**src/rtl/io_serdes_pkg.sv**
```systemverilog
// io_serdes_pkg
// Shared definitions for the half-duplex pad serializer/deserializer:
// TX/RX state encodings, the default payload width and the counter-width helper.
package io_serdes_pkg;

    localparam int WIDTH_DEFAULT = 8;

    typedef enum logic [1:0] {
        TX_IDLE  = 2'd0,
        TX_START = 2'd1,
        TX_DATA  = 2'd2
    } tx_state_e;

    typedef enum logic {
        RX_IDLE  = 1'b0,
        RX_SHIFT = 1'b1
    } rx_state_e;

    // Bit counter width for a WIDTH-bit frame (never narrower than 1).
    function automatic int cnt_width(input int w);
        return (w > 1) ? $clog2(w) : 1;
    endfunction

endpackage

```
**src/rtl/io_serdes_shreg.sv**
```systemverilog
// io_serdes_shreg
// WIDTH-bit right-shifting register with parallel load and a bit counter.
// Shifting moves data toward bit 0 and inserts shift_in at the MSB, so the
// LSB leaves first and LSB-first serial input lands in the right place after
// WIDTH shifts. The counter restarts on load and stops at WIDTH-1.
// Ports:
//   clk, rst_n   clock, synchronous active-low reset
//   load_en      load load_data and clear the counter (wins over shift)
//   shift_en     shift one position, shift_in enters at the MSB
//   cnt_en       advance the bit counter (saturates at WIDTH-1)
//   data_o       current register contents
//   last_o       counter is at WIDTH-1
module io_serdes_shreg
    import io_serdes_pkg::*;
#(
    parameter int WIDTH = WIDTH_DEFAULT,
    parameter int CNT_W = cnt_width(WIDTH)
) (
    input  logic             clk,
    input  logic             rst_n,
    input  logic             load_en,
    input  logic [WIDTH-1:0] load_data,
    input  logic             shift_en,
    input  logic             shift_in,
    input  logic             cnt_en,
    output logic [WIDTH-1:0] data_o,
    output logic             last_o
);

    logic [WIDTH-1:0] data_q, data_d;
    logic [CNT_W-1:0] cnt_q, cnt_d;

    assign data_o = data_q;
    assign last_o = (cnt_q == CNT_W'(WIDTH - 1));

    always_comb begin
        data_d = data_q;
        cnt_d  = cnt_q;
        if (load_en) begin
            data_d = load_data;
            cnt_d  = '0;
        end else begin
            if (shift_en) begin
                data_d = {shift_in, data_q[WIDTH-1:1]};
            end
            if (cnt_en && !last_o) begin
                cnt_d = cnt_q + CNT_W'(1);
            end
        end
    end

    always_ff @(posedge clk) begin
        if (!rst_n) begin
            data_q <= '0;
            cnt_q  <= '0;
        end else begin
            data_q <= data_d;
            cnt_q  <= cnt_d;
        end
    end

endmodule

```
**src/rtl/io_serdes.sv**
```systemverilog
// io_serdes
// Half-duplex serializer/deserializer for a bidirectional pad cell.
// Frame: start bit (1) followed by WIDTH data bits, LSB first.
// Ports:
//   IOCLK               sole clock (rising edge)
//   RSTN                synchronous active-low reset
//   TX_DATA/TX_VALID    word to send; accepted when TX_READY is also 1
//   TX_READY            transmitter can take a word at this edge
//   OUT, TS             registered pad data and drive enable (1 = drive)
//   IN                  serial data from the pad
//   RX_EN               receiver enable
//   RX_DATA/RX_VALID    last received word and its one-cycle update strobe
module io_serdes #(
    parameter int WIDTH = io_serdes_pkg::WIDTH_DEFAULT
) (
    input  logic             IOCLK,
    input  logic             RSTN,
    input  logic [WIDTH-1:0] TX_DATA,
    input  logic             TX_VALID,
    output logic             TX_READY,
    output logic             OUT,
    output logic             TS,
    input  logic             IN,
    input  logic             RX_EN,
    output logic [WIDTH-1:0] RX_DATA,
    output logic             RX_VALID
);

    // ---------------------------------------------------------------- TX
    io_serdes_pkg::tx_state_e tx_state_q, tx_state_d;
    logic             out_q, out_d;
    logic             ts_q, ts_d;
    logic             tx_load, tx_shift, tx_cnt_en;
    logic             tx_last, tx_ready, tx_xfer;
    logic [WIDTH-1:0] tx_word;

    io_serdes_shreg #(.WIDTH(WIDTH)) u_tx_sh (
        .clk       (IOCLK),
        .rst_n     (RSTN),
        .load_en   (tx_load),
        .load_data (TX_DATA),
        .shift_en  (tx_shift),
        .shift_in  (1'b0),
        .cnt_en    (tx_cnt_en),
        .data_o    (tx_word),
        .last_o    (tx_last)
    );

    // Ready also during the final data bit so frames can run back to back.
    assign tx_ready = (tx_state_q == io_serdes_pkg::TX_IDLE) ||
                      ((tx_state_q == io_serdes_pkg::TX_DATA) && tx_last);
    assign tx_xfer  = TX_VALID && tx_ready;

    // OUT/TS are computed one cycle ahead and registered. The word is shifted
    // as each bit is issued, so tx_word[0] is always the next bit to send; the
    // counter tracks the bit currently on the line.
    always_comb begin
        tx_state_d = tx_state_q;
        out_d      = 1'b0;
        ts_d       = 1'b0;
        tx_load    = 1'b0;
        tx_shift   = 1'b0;
        tx_cnt_en  = 1'b0;
        case (tx_state_q)
            io_serdes_pkg::TX_IDLE: begin
                if (tx_xfer) begin
                    tx_state_d = io_serdes_pkg::TX_START;
                    tx_load    = 1'b1;
                    out_d      = 1'b1;
                    ts_d       = 1'b1;
                end
            end
            io_serdes_pkg::TX_START: begin
                tx_state_d = io_serdes_pkg::TX_DATA;
                tx_shift   = 1'b1;
                out_d      = tx_word[0];
                ts_d       = 1'b1;
            end
            io_serdes_pkg::TX_DATA: begin
                if (!tx_last) begin
                    tx_shift  = 1'b1;
                    tx_cnt_en = 1'b1;
                    out_d     = tx_word[0];
                    ts_d      = 1'b1;
                end else if (tx_xfer) begin
                    tx_state_d = io_serdes_pkg::TX_START;
                    tx_load    = 1'b1;
                    out_d      = 1'b1;
                    ts_d       = 1'b1;
                end else begin
                    tx_state_d = io_serdes_pkg::TX_IDLE;
                end
            end
            default: tx_state_d = io_serdes_pkg::TX_IDLE;
        endcase
    end

    always_ff @(posedge IOCLK) begin
        if (!RSTN) begin
            tx_state_q <= io_serdes_pkg::TX_IDLE;
            out_q      <= 1'b0;
            ts_q       <= 1'b0;
        end else begin
            tx_state_q <= tx_state_d;
            out_q      <= out_d;
            ts_q       <= ts_d;
        end
    end

    assign TX_READY = tx_ready;
    assign OUT      = out_q;
    assign TS       = ts_q;

    // ---------------------------------------------------------------- RX
    io_serdes_pkg::rx_state_e rx_state_q, rx_state_d;
    logic [WIDTH-1:0] rx_data_q, rx_data_d;
    logic             rx_valid_q, rx_valid_d;
    logic             rx_load, rx_shift, rx_last, rx_abort;
    logic [WIDTH-1:0] rx_word;

    io_serdes_shreg #(.WIDTH(WIDTH)) u_rx_sh (
        .clk       (IOCLK),
        .rst_n     (RSTN),
        .load_en   (rx_load),
        .load_data ({WIDTH{1'b0}}),
        .shift_en  (rx_shift),
        .shift_in  (IN),
        .cnt_en    (rx_shift),
        .data_o    (rx_word),
        .last_o    (rx_last)
    );

    // Our own drive on the line kills any receive in progress.
    assign rx_abort = !RX_EN || ts_q;

    always_comb begin
        rx_state_d = rx_state_q;
        rx_data_d  = rx_data_q;
        rx_valid_d = 1'b0;
        rx_load    = 1'b0;
        rx_shift   = 1'b0;
        case (rx_state_q)
            io_serdes_pkg::RX_IDLE: begin
                if (!rx_abort && IN) begin
                    rx_state_d = io_serdes_pkg::RX_SHIFT;
                    rx_load    = 1'b1;
                end
            end
            io_serdes_pkg::RX_SHIFT: begin
                if (rx_abort) begin
                    rx_state_d = io_serdes_pkg::RX_IDLE;
                    rx_load    = 1'b1;
                end else begin
                    rx_shift = 1'b1;
                    if (rx_last) begin
                        // Final bit goes straight into the output word.
                        rx_data_d  = {IN, rx_word[WIDTH-1:1]};
                        rx_valid_d = 1'b1;
                        rx_state_d = io_serdes_pkg::RX_IDLE;
                    end
                end
            end
            default: rx_state_d = io_serdes_pkg::RX_IDLE;
        endcase
    end

    always_ff @(posedge IOCLK) begin
        if (!RSTN) begin
            rx_state_q <= io_serdes_pkg::RX_IDLE;
            rx_data_q  <= '0;
            rx_valid_q <= 1'b0;
        end else begin
            rx_state_q <= rx_state_d;
            rx_data_q  <= rx_data_d;
            rx_valid_q <= rx_valid_d;
        end
    end

    assign RX_DATA  = rx_data_q;
    assign RX_VALID = rx_valid_q;

    // TX only ever reads the LSB; RX completes its word from bits above the LSB.
    logic shreg_unused;
    assign shreg_unused = ^{rx_word[0], tx_word[WIDTH-1:1]};

endmodule

```
**config.mk**
```make
export PLATFORM = ihp-sg13g2
export DESIGN_NAME = io_serdes
export DESIGN_NICKNAME = d
export VERILOG_FILES = /design/src/rtl/io_serdes_pkg.sv /design/src/rtl/io_serdes_shreg.sv /design/src/rtl/io_serdes.sv
export SDC_FILE = /design/constraint.sdc
export NUM_CORES = 1
export LEC_CHECK = 0
export BUFFER_PORTS_ARGS = -buffer_cell sg13g2_buf_2
export CAP_MARGIN = 5
export CELL_PAD_IN_SITES_DETAIL_PLACEMENT = 1
export CELL_PAD_IN_SITES_GLOBAL_PLACEMENT = 1
export CORE_MARGIN = 17
export CORE_UTILIZATION = 35
export DETAILED_ROUTE_END_ITERATION = 10
export PLACE_DENSITY = 0.68
export SYNTH_ARGS = -nofsm -noshare
export SYNTH_HDL_FRONTEND = slang
export SYNTH_SLANG_ARGS = --single-unit
```
**constraint.sdc**
```tcl
create_clock -name IOCLK -period 1.6 [get_ports IOCLK]
set_input_delay 0.24 -clock IOCLK [delete_from_list [all_inputs] [get_ports IOCLK]]
set_output_delay 0.24 -clock IOCLK [all_outputs]
set_load 0.02 [all_outputs]
```
==> flow_metrics.env, run 1 <==
export IMPL_ir_drop_uv=4165
export IMPL_yosys_area_top_type_share_pct=48.49
export IMPL_post_cts_resized=0
export IMPL_synth_area_sq_um=3536
export IMPL_cts_sinks=35
export IMPL_yosysWarnings=1
export IMPL_avgSynthCellArea_sq_um=15.86
export IMPL_track_usage_pct=5.697
export IMPL_slew_viol_final=0
export IMPL_clk_insertion_delay_late_ps=220
export IMPL_final_min_clock_period_ps=1295
export IMPL_final_layout_size_suffix_gt1_share_pct=12.08
export IMPL_max_slew_worst_pin_slew_ps=380.8
export IMPL_pin_count=25
export IMPL_drt_initial_drc_count=65
export IMPL_synthCells=223
export IMPL_path_buf_inv=1
export IMPL_yosysUniqueCellTypes=27
export IMPL_power_leakage_uw=0.3433
export IMPL_relSlewSlack_pct=84.81
export IMPL_synth_simple_area_share_pct=24.12
export IMPL_viasPerCell=5.678
export IMPL_drv_fanout=0
export IMPL_cts_tree="done"
export IMPL_dp_slack_ps=471.5
export IMPL_setup_tns_ps=0
export IMPL_cp_arrival_ps=1050
export IMPL_crit_family="simple AND/OR/NAND/NOR gates"
export IMPL_fp_dieArea_sq_um=18090
export IMPL_end_kind="output pin"
export IMPL_dp_hpwl_mm=5.267
export IMPL_synth_xor_xnor_area_share_pct=0
export IMPL_power_uw=1840
export IMPL_seq_area_frac_synth_pct=48.49
export IMPL_gr_total_overflow=0
export IMPL_synth_top_area_cell="dfrbpq_1"
export IMPL_tapCellCount=0
export IMPL_ys_seq_elements=35
export IMPL_rsz0062_at_grt="no"
export IMPL_powerDensity_nw_per_um2=448.7
export IMPL_finalHoldViolCount=0
export IMPL_grt_max_degree=9
export IMPL_yosys_top_cells_area="dfrbpq_1, a21oi_1, nand2_1, o21ai_1, a221oi_1"
export IMPL_worstHoldPathType="input port to flip-flop"
export IMPL_dr_pass1_iters=4
export IMPL_htree_levels=3
export IMPL_cts_hold_buf=0
export IMPL_avgRoutedWirePerCell_um=23.01
export IMPL_nets=308
export IMPL_synthToLayoutAreaGrowth_pct=15.96
export IMPL_diodes=0
export IMPL_outcome="finished clean"
export IMPL_grt_pass1_wl_mm=11.40
export IMPL_antenna_found_initial=0
export IMPL_finalWeightedCongestion=0.4549
export IMPL_cts_post_setup_buffers_inserted=0
export IMPL_cts_root_buffer="buf_4"
export IMPL_drtAntennaViolNets=0
export IMPL_synth_comb_area_leader="simple AND/OR/NAND/NOR gates"
export IMPL_setup_viol=0
export IMPL_portBuffers=24
export IMPL_cts_buffers=9
export IMPL_rows=26
export IMPL_fin_ws_ps=305.5
export IMPL_synth_compound_area_share_pct=16.72
export IMPL_vias=1692
export IMPL_worst_ep_required_time_ps=1360
export IMPL_finalWirelength_mm=6.857
export IMPL_fin_skew_ps=2.909
export IMPL_critical_path_max_stage_delay_ps=240
export IMPL_die_w_um=134.5
export IMPL_cp_start_kind="flip-flop"
export IMPL_die_y_um=134.5
export IMPL_initial_core_util_pct=36.04
export IMPL_max_cap_viol_count=0
export IMPL_drc=0
export IMPL_synthMuxAreaShare_pct=3.079
export IMPL_max_freq_mhz=772.5
export IMPL_slowest_stage="dfrbpq_1"
export IMPL_yosysMostFrequentCell="dfrbpq_1"
export IMPL_max_clock_path_buffers=2
export IMPL_path_class="flip-flop to output pin"
export IMPL_cp_max_fo=7
export IMPL_cts_clk_slew_worst_paths_ps=40
export IMPL_ys_top_cells_by_count="dfrbpq_1, a21oi_1, nand2_1, o21ai_1, nor2_1"
export IMPL_cp_cell_sequence="nand3_1 > and2_1 > nor2_1 > buf_2"
export IMPL_first_global_vias=1815
export IMPL_n_fill_cell=724
export IMPL_fin_crit_sh_pct=80.91
export IMPL_coreArea_sq_um=9812
export IMPL_synth_ff_type="dfrbpq_1"
routing by layer:
layer	GRT usage, %	routed length (um)	up-vias	part of all wire (%)
Metal1	-	-	919	-
Metal3	7.964	2712	23	40
Metal2	15.77	3941	750	57
Metal4	0	203	0	3.0
Metal5	0	0	-	0
where the power goes:
| part | switching [uW] | internal (uW) |
|---|---|---|
| Clock | 220 | 215 |
| Combinational | 94.8 | 70.4 |
| Sequential | 18.6 | 1220 |
| Total | 333 | 1510 |
registers in the layout, summed over array words and instances (netlist names):
register        count
u_rx_sh.data_o      7
RX_DATA             8
tx_state_q          2
RX_VALID            1
u_tx_sh.cnt_q       3
OUT                 1
TS                  1
rx_state_q          1
u_tx_sh.data_o      8
u_rx_sh.cnt_q       3
cells by family after synthesis:
kind of cell,count (synthesis)
buf+inv,28
mux,6
simple gates,94
flops,35
compound gates,59
other cells,1
through the flow:
stage | hold WS, ps | instances | utilization [%] | area (sq um)
after floorplan | 271.4 | 257 | - | 3783
after global placement | 278.5 | 284 | 40.18 | 3943
after detailed placement | 285.8 | 284 | 40.18 | 3943
after CTS | 180.7 | 298 | 41.79 | 4101
after global routing | 190.7 | 298 | 41.79 | 4101
final | 190.7 | 298 | 41.79 | 4101
cell type report:
class / instances / area (sq um) / share of cell area, %
sequential: 35 / 1715 / 41.81
multi-input combinational: 159 / 1553 / 37.88
timing repair buffer: 43 / 355.6 / 8.673
tie: 35 / 254.0 / 6.195
clock buffer: 9 / 130.6 / 3.186
inverter: 12 / 65.32 / 1.593
clock inverter: 5 / 27.22 / 0.6637
path summary, 6_finish.rpt:
check | from | end | slack, ps | cells after the start
setup / recovery | u_tx_sh.cnt_q[0]$_SDFFE_PP0P_ | TX_READY | 310 | 4
hold / removal | RSTN | rx_state_q$_SDFF_PN0_ | 190 | 3
setup reg to reg | tx_state_q[0]$_SDFFE_PN0P_ | u_tx_sh.data_o[6]$_SDFFE_PN0P_ | 460 | 5
hold reg to reg | u_rx_sh.data_o[1]$_SDFFE_PP0P_ | RX_DATA[0]$_SDFFE_PN0P_ | 300 | 2
cells in the final DEF (no fill, tap or decap), types with 2 or more instances in the layout:
cell type and count:
a21oi_1 25, a221oi_1 8, a22oi_1 7, and2_1 2, and3_1 7, and4_1 2
buf_1 19, buf_2 24, buf_4 9, dfrbpq_1 35, inv_1 17, mux2_1 6
nand2_1 25, nand2b_1 11, nand3_1 8, nand3b_1 3, nand4_1 2, nor2_1 15
nor2b_1 4, nor3_1 11, o21ai_1 19, tiehi 35
tightest hold or removal path, delay by kind of cell:
kind	cells	cell delay [ps]
simple gates	2	70
buf+inv	1	80
No activity file was read; power rests on OpenSTA's default activity.
==> run 2: changes to the inputs <==
Settings changed: ABC_AREA set to 1, PLACE_DENSITY 0.68 to 0.72.
Clock period 1.6 ns to 1.1 ns, I/O delays scaled along.
==> run 2 against run 1 <==
Compared with the run above:
- count of clock-buffer cells in the layout is the same
- critical path depth grew 1
- utilization grew 4.0 points
- cell count shrank 12%
- largest cell class unchanged
- clock power grew 47%
- cell area shrank 11%
- combinational power grew 18%
- first-iteration DRC count shrank 14%
==> flow_metrics.env, run 2 <==
export IMPL_multi_input_area_sq_um=1065
export IMPL_r2r_slack_ps=150
export IMPL_synthMuxAreaShare_pct=0
export IMPL_max_slew_worst_pin_slew_ps=181.2
export IMPL_cp_start_kind="flip-flop"
export IMPL_synth_xor_xnor_area_share_pct=0.9769
export IMPL_final_layout_size_suffix_gt1_share_pct=18.77
export IMPL_cts_tree="done"
export IMPL_setup_tns_ps=0
export IMPL_diodes=0
export IMPL_synth_top_area_cell="dfrbpq_1"
export IMPL_grt_max_degree=9
export IMPL_relSlewSlack_pct=92.77
export IMPL_max_clock_path_buffers=2
export IMPL_powerDensity_nw_per_um2=718.2
export IMPL_yosysWarnings=1
export IMPL_seqCellArea_sq_um=1715
export IMPL_yosysMostFrequentCell="nor2_1"
export IMPL_design_area_sq_um=3647
export IMPL_fin_skew_ps=3.139
export IMPL_track_usage_pct=4.887
export IMPL_clk_insertion_delay_late_ps=230
export IMPL_cts_hold_buf=0
export IMPL_pin_count=25
export IMPL_yosysUniqueCellTypes=27
export IMPL_hold_start="TX_DATA[7]"
export IMPL_synthCells=181
export IMPL_synth_compound_area_share_pct=7.805
export IMPL_rr_startpoint="u_tx_sh.cnt_q[1]$_SDFFE_PP0P_"
export IMPL_drv_fanout=0
export IMPL_initial_core_util_pct=37.29
export IMPL_gr_total_overflow=0
export IMPL_viasPerCell=4.870
export IMPL_setup_viol=0
export IMPL_synth_comb_area_leader="simple AND/OR/NAND/NOR gates"
export IMPL_ys_seq_elements=35
export IMPL_drt_initial_drc_count=56
export IMPL_cts_clk_slew_worst_paths_ps=40
export IMPL_power_leakage_uw=0.2562
export IMPL_vias=1271
export IMPL_grt_pass1_wl_mm=8.287
export IMPL_final_min_clock_period_ps=992.4
export IMPL_yosys_top_cells_area="dfrbpq_1, nor2_1, nor2b_1, nand2_1, a21oi_1"
export IMPL_die_w_um=126.2
export IMPL_synthToLayoutAreaGrowth_pct=22.71
export IMPL_seq_area_frac_synth_pct=57.70
export IMPL_power_uw=2619
export IMPL_htree_levels=3
export IMPL_cts_sinks=35
export IMPL_avgSynthCellArea_sq_um=16.42
export IMPL_drtAntennaViolNets=0
export IMPL_portBuffers=24
export IMPL_max_cap_viol_count=0
export IMPL_tapCellCount=0
export IMPL_ys_top_cells_by_count="nor2_1, dfrbpq_1, nand2_1, nor2b_1, inv_1"
export IMPL_rows=23
export IMPL_synth_simple_area_share_pct=27.05
export IMPL_mostFrequentLayoutCell="nor2_1"
export IMPL_placed_cell_area_sq_um=3429
export IMPL_end_kind="output pin"
export IMPL_drc=0
export IMPL_reg2reg_depth=8
export IMPL_rsz0062_at_grt="no"
export IMPL_dp_slack_ps=-16.83
export IMPL_fin_crit_sh_pct=90.22
export IMPL_cp_arrival_ps=830
export IMPL_path_class="flip-flop to output pin"
export IMPL_die_y_um=126.2
export IMPL_synth_area_sq_um=2972
export IMPL_ir_drop_uv=3324
export IMPL_worst_ep_required_time_ps=940
export IMPL_cts_root_buffer="buf_4"
export IMPL_nets=271
export IMPL_max_freq_mhz=1008
export IMPL_finalWirelength_mm=4.960
export IMPL_synth_ff_type="dfrbpq_1"
export IMPL_finalWeightedCongestion=0.4684
export IMPL_dp_hpwl_mm=3.728
export IMPL_coreArea_sq_um=7971
export IMPL_fin_util_pct=45.75
export IMPL_yosys_area_top_type_share_pct=57.70
export IMPL_outcome="finished clean"
export IMPL_final_cell_mix="nor2_1, dfrbpq_1, tiehi"
export IMPL_fin_ws_ps=107.6
export IMPL_slew_viol_final=0
export IMPL_dr_pass1_iters=4
export IMPL_worstReg2RegEnd="u_tx_sh.data_o[6]$_SDFFE_PN0P_"
export IMPL_n_fill_cell=591
export IMPL_avgRoutedWirePerCell_um=19.00
export IMPL_cp_max_fo=3
export IMPL_fp_dieArea_sq_um=15910
export IMPL_first_global_vias=1381
export IMPL_finalHoldViolCount=0
export IMPL_worstHoldPathType="input port to flip-flop"
export IMPL_min_to="u_tx_sh.data_o[7]$_SDFFE_PN0P_"
export IMPL_holdPathStages=3
export IMPL_cts_buffers=9
export IMPL_antenna_found_initial=0
==> run 2: critical path, stage by stage (launching register included) <==
cell      delay (ps)
dfrbpq_1         210
nand3_1          130
nand2_2           70
nand2_2           70
inv_2             60
buf_8             80
==> run 2: worst max-delay path by stage <==
stage	from	to	slack, ps	cells past startpoint
2_1_floorplan	u_tx_sh.cnt_q[1]$_SDFFE_PP0P_	u_tx_sh.data_o[7]$_SDFFE_PN0P_	270	7
3_3_place_gp	u_tx_sh.cnt_q[1]$_SDFFE_PP0P_	u_tx_sh.cnt_q[1]$_SDFFE_PP0P_	20	6
3_5_place_dp	u_tx_sh.cnt_q[1]$_SDFFE_PP0P_	u_tx_sh.cnt_q[1]$_SDFFE_PP0P_	-20	6
4_1_cts	u_tx_sh.cnt_q[1]$_SDFFE_PP0P_	TX_READY	40	5
5_1_grt	u_tx_sh.cnt_q[1]$_SDFFE_PP0P_	TX_READY	20	5
6_report	u_tx_sh.cnt_q[1]$_SDFFE_PP0P_	TX_READY	110	5
==> run 2: area by class of cell <==
type                            instances  share of cell area, %
Tie cell                               35                  6.965
Clock buffer                            9                  3.582
Multi-Input combinational cell        122                  29.20
Inverter                               15                  2.388
Timing Repair Buffer                   40                  10.10
Clock inverter                          5                 0.7463
Sequential cell                        35                  47.02
==> run 2: per-stage QoR <==
| stage | hold WS, ps | instances |
|---|---|---|
| floorplan | 253.6 | 215 |
| global placement | 285.9 | 243 |
| detailed placement | 287.2 | 243 |
| CTS | 119.5 | 258 |
| global route | 106.8 | 261 |
| finish | 125.6 | 261 |
==> run 2: layer usage <==
metal	part of all wire, %	vias to the layer above	routed length [um]	GRT usage [%]
Metal1	-	728	-	-
Metal2	56	541	2793	12.71
Metal3	44	2	2165	7.477
Metal4	0.020	0	1	0
Metal5	0	-	0	0
==> run 2: kinds of logic after synthesis <==
logic type,Yosys count
and+or+nand+nor,97
other,1
AOI/OAI and AO/OA,23
DFF,35
buffers and inverters,23
xor gates and xnor gates,2
==> run 2: power breakdown <==
| part | internal (uW) | switching (uW) | total, uW |
|---|---|---|---|
| Combinational | 80.4 | 114 | 194 |
| Sequential | 1770 | 11.5 | 1790 |
| Clock | 313 | 326 | 639 |
| Total | 2170 | 451 | 2620 |
==> run 2: timing repair <==
| item | 4_1_cts | 5_1_grt |
|---|---|---|
| setup buffers | 1 | 3 |
| endpoints found under the setup margin | 4 | 7 |
| pin swaps | 1 | 1 |
| resized for setup | 0 | 2 |
==> run 3: changes to the inputs <==
Settings changed: CELL_PAD_IN_SITES_DETAIL_PLACEMENT 1 to 2, CELL_PAD_IN_SITES_GLOBAL_PLACEMENT 1 to 2, CORE_UTILIZATION 35 to 34, PLACE_DENSITY 0.72 to 0.81.
==> run 3 against run 2 <==
Compared with the run above:
- non-clock buffer count rose by 1
- cell count increased by 0.38%
- clock skew grew 3.7 ps
- clock power about the same
- register-to-register slack got worse by 50 ps
- via count increased by 2.4%
- die area rose by 2.1%
- utilization is 2.8 points lower
- maximum frequency decreased by 5.8%
- sequential share of layout area is 0.26 points higher
- critical path type unchanged
- largest cell class unchanged
==> flow_metrics.env, run 3 (synthesis results as in run 2) <==
export IMPL_cts_tree="done"
export IMPL_diodes=0
export IMPL_tapCellCount=0
export IMPL_cp_max_fo=3
export IMPL_max_slew_worst_pin_slew_ps=185.4
export IMPL_cp_arrival_ps=890
export IMPL_relSlewSlack_pct=92.60
export IMPL_initial_core_util_pct=35.18
export IMPL_reg2reg_depth=7
export IMPL_setup_viol=0
export IMPL_grt_pass1_wl_mm=8.805
export IMPL_n_fill_cell=597
export IMPL_final_min_clock_period_ps=1053
export IMPL_placed_cell_area_sq_um=3440
export IMPL_cts_root_buffer="buf_4"
export IMPL_power_leakage_uw=0.3029
export IMPL_first_global_vias=1478
export IMPL_min_to="u_tx_sh.data_o[7]$_SDFFE_PN0P_"
export IMPL_hold_start="TX_DATA[7]"
export IMPL_finalWirelength_mm=5.419
export IMPL_worstReg2RegEnd="u_tx_sh.data_o[0]$_SDFFE_PN0P_"
export IMPL_nets=272
export IMPL_dp_hpwl_mm=4.153
export IMPL_finalHoldViolCount=0
export IMPL_final_layout_size_suffix_gt1_share_pct=18.32
export IMPL_max_cap_viol_count=0
export IMPL_slew_viol_final=0
export IMPL_coreArea_sq_um=8448
export IMPL_outcome="finished clean"
export IMPL_grt_max_degree=9
export IMPL_drtAntennaViolNets=0
export IMPL_post_cts_resized=0
export IMPL_max_clock_path_buffers=2
export IMPL_powerDensity_nw_per_um2=720.4
export IMPL_gr_total_overflow=0
export IMPL_drv_fanout=0
export IMPL_die_y_um=127.5
export IMPL_die_w_um=127.5
export IMPL_final_cell_mix="nor2_1, dfrbpq_1, tiehi"
export IMPL_fin_crit_sh_pct=95.74
export IMPL_drc=0
export IMPL_rr_startpoint="u_tx_sh.cnt_q[1]$_SDFFE_PP0P_"
export IMPL_dr_pass1_iters=4
export IMPL_end_kind="output pin"
export IMPL_drt_initial_drc_count=54
export IMPL_portBuffers=24
export IMPL_worstHoldPathType="input port to flip-flop"
export IMPL_avgRoutedWirePerCell_um=20.68
export IMPL_fin_util_pct=42.93
export IMPL_worst_ep_required_time_ps=940
export IMPL_track_usage_pct=4.941
export IMPL_cts_sinks=35
export IMPL_max_freq_mhz=949.6
export IMPL_synthToLayoutAreaGrowth_pct=22.04
export IMPL_htree_levels=3
export IMPL_cts_buffers=9
export IMPL_pin_count=25
export IMPL_clk_insertion_delay_late_ps=230
export IMPL_fin_skew_ps=6.814
export IMPL_viasPerCell=4.966
export IMPL_path_class="flip-flop to output pin"
export IMPL_fin_hold_ws_ps=121.2
export IMPL_fp_dieArea_sq_um=16260
export IMPL_vias=1301
export IMPL_holdPathStages=3
export IMPL_cts_clk_slew_worst_paths_ps=40
export IMPL_mostFrequentLayoutCell="nor2_1"
export IMPL_rows=24
export IMPL_finalWeightedCongestion=0.4676
export IMPL_design_area_sq_um=3627
export IMPL_cp_start_kind="flip-flop"
export IMPL_r2r_slack_ps=100
export IMPL_antenna_found_initial=0
export IMPL_ir_drop_uv=4661
[run 3: report_power, final]
| part | total (uW) | internal (uW) | switching, uW |
|---|---|---|---|
| Sequential | 1790 | 1770 | 11.6 |
| Clock | 637 | 313 | 323 |
| Combinational | 190 | 72.8 | 118 |
| Total | 2610 | 2160 | 452 |
[run 3: how the worst max path moves through the flow]
stage	start	slack [ps]	cells after the start	end
after floorplan	u_tx_sh.cnt_q[1]$_SDFFE_PP0P_	270	7	u_tx_sh.data_o[7]$_SDFFE_PN0P_
after global placement	RX_EN	90	7	RX_DATA[3]$_SDFFE_PN0P_
after detailed placement	RX_EN	70	7	RX_DATA[3]$_SDFFE_PN0P_
after CTS	u_tx_sh.cnt_q[1]$_SDFFE_PP0P_	20	5	TX_READY
after global routing	u_tx_sh.cnt_q[1]$_SDFFE_PP0P_	-20	5	TX_READY
final	u_tx_sh.cnt_q[1]$_SDFFE_PP0P_	50	5	TX_READY
[run 3: critical path, cell delays in order, from the launching register on]
cell	delay, ps
dfrbpq_1	210
nand3_1	130
nand2_2	70
nand2_2	60
inv_1	70
buf_2	110
[run 3: repair_timing]
item,4_1_cts,5_1_grt
setup buffers,0,4
hold buffers,0,0
setup endpoints to repair,0,3
[run 3: metrics by stage]
step / total power (uW) / setup TNS, ps / instances / worst slack [ps]
CTS: 2638 / 0 / 258 / 21.41
floorplan: 1942 / 0 / 215 / 267.1
detailed placement: 1998 / 0 / 244 / 69.50
finish: 2613 / 0 / 262 / 46.91
global route: 2731 / -23.75 / 262 / -16.51
global placement: 1992 / 0 / 244 / 93.95
[run 3: layout make-up]
| class | instances | area, sq um | share of cell area [%] |
|---|---|---|---|
| inverter | 15 | 85.28 | 2.351 |
| sequential | 35 | 1715 | 47.27 |
| timing repair buffer | 41 | 350.2 | 9.655 |
| clock inverter | 5 | 27.22 | 0.7504 |
| tie | 35 | 254.0 | 7.003 |
| multi-input combinational | 122 | 1065 | 29.36 |
| clock buffer | 9 | 130.6 | 3.602 |
[run 3: per-layer routing]
layer,GRT usage [%],part of all wire [%],wire length (um),vias to the layer above
Metal1,-,-,-,728
Metal2,12.24,55,3001,565
Metal3,8.006,44,2390,8
Metal4,0,0.50,27,0
Metal5,0,0,0,-
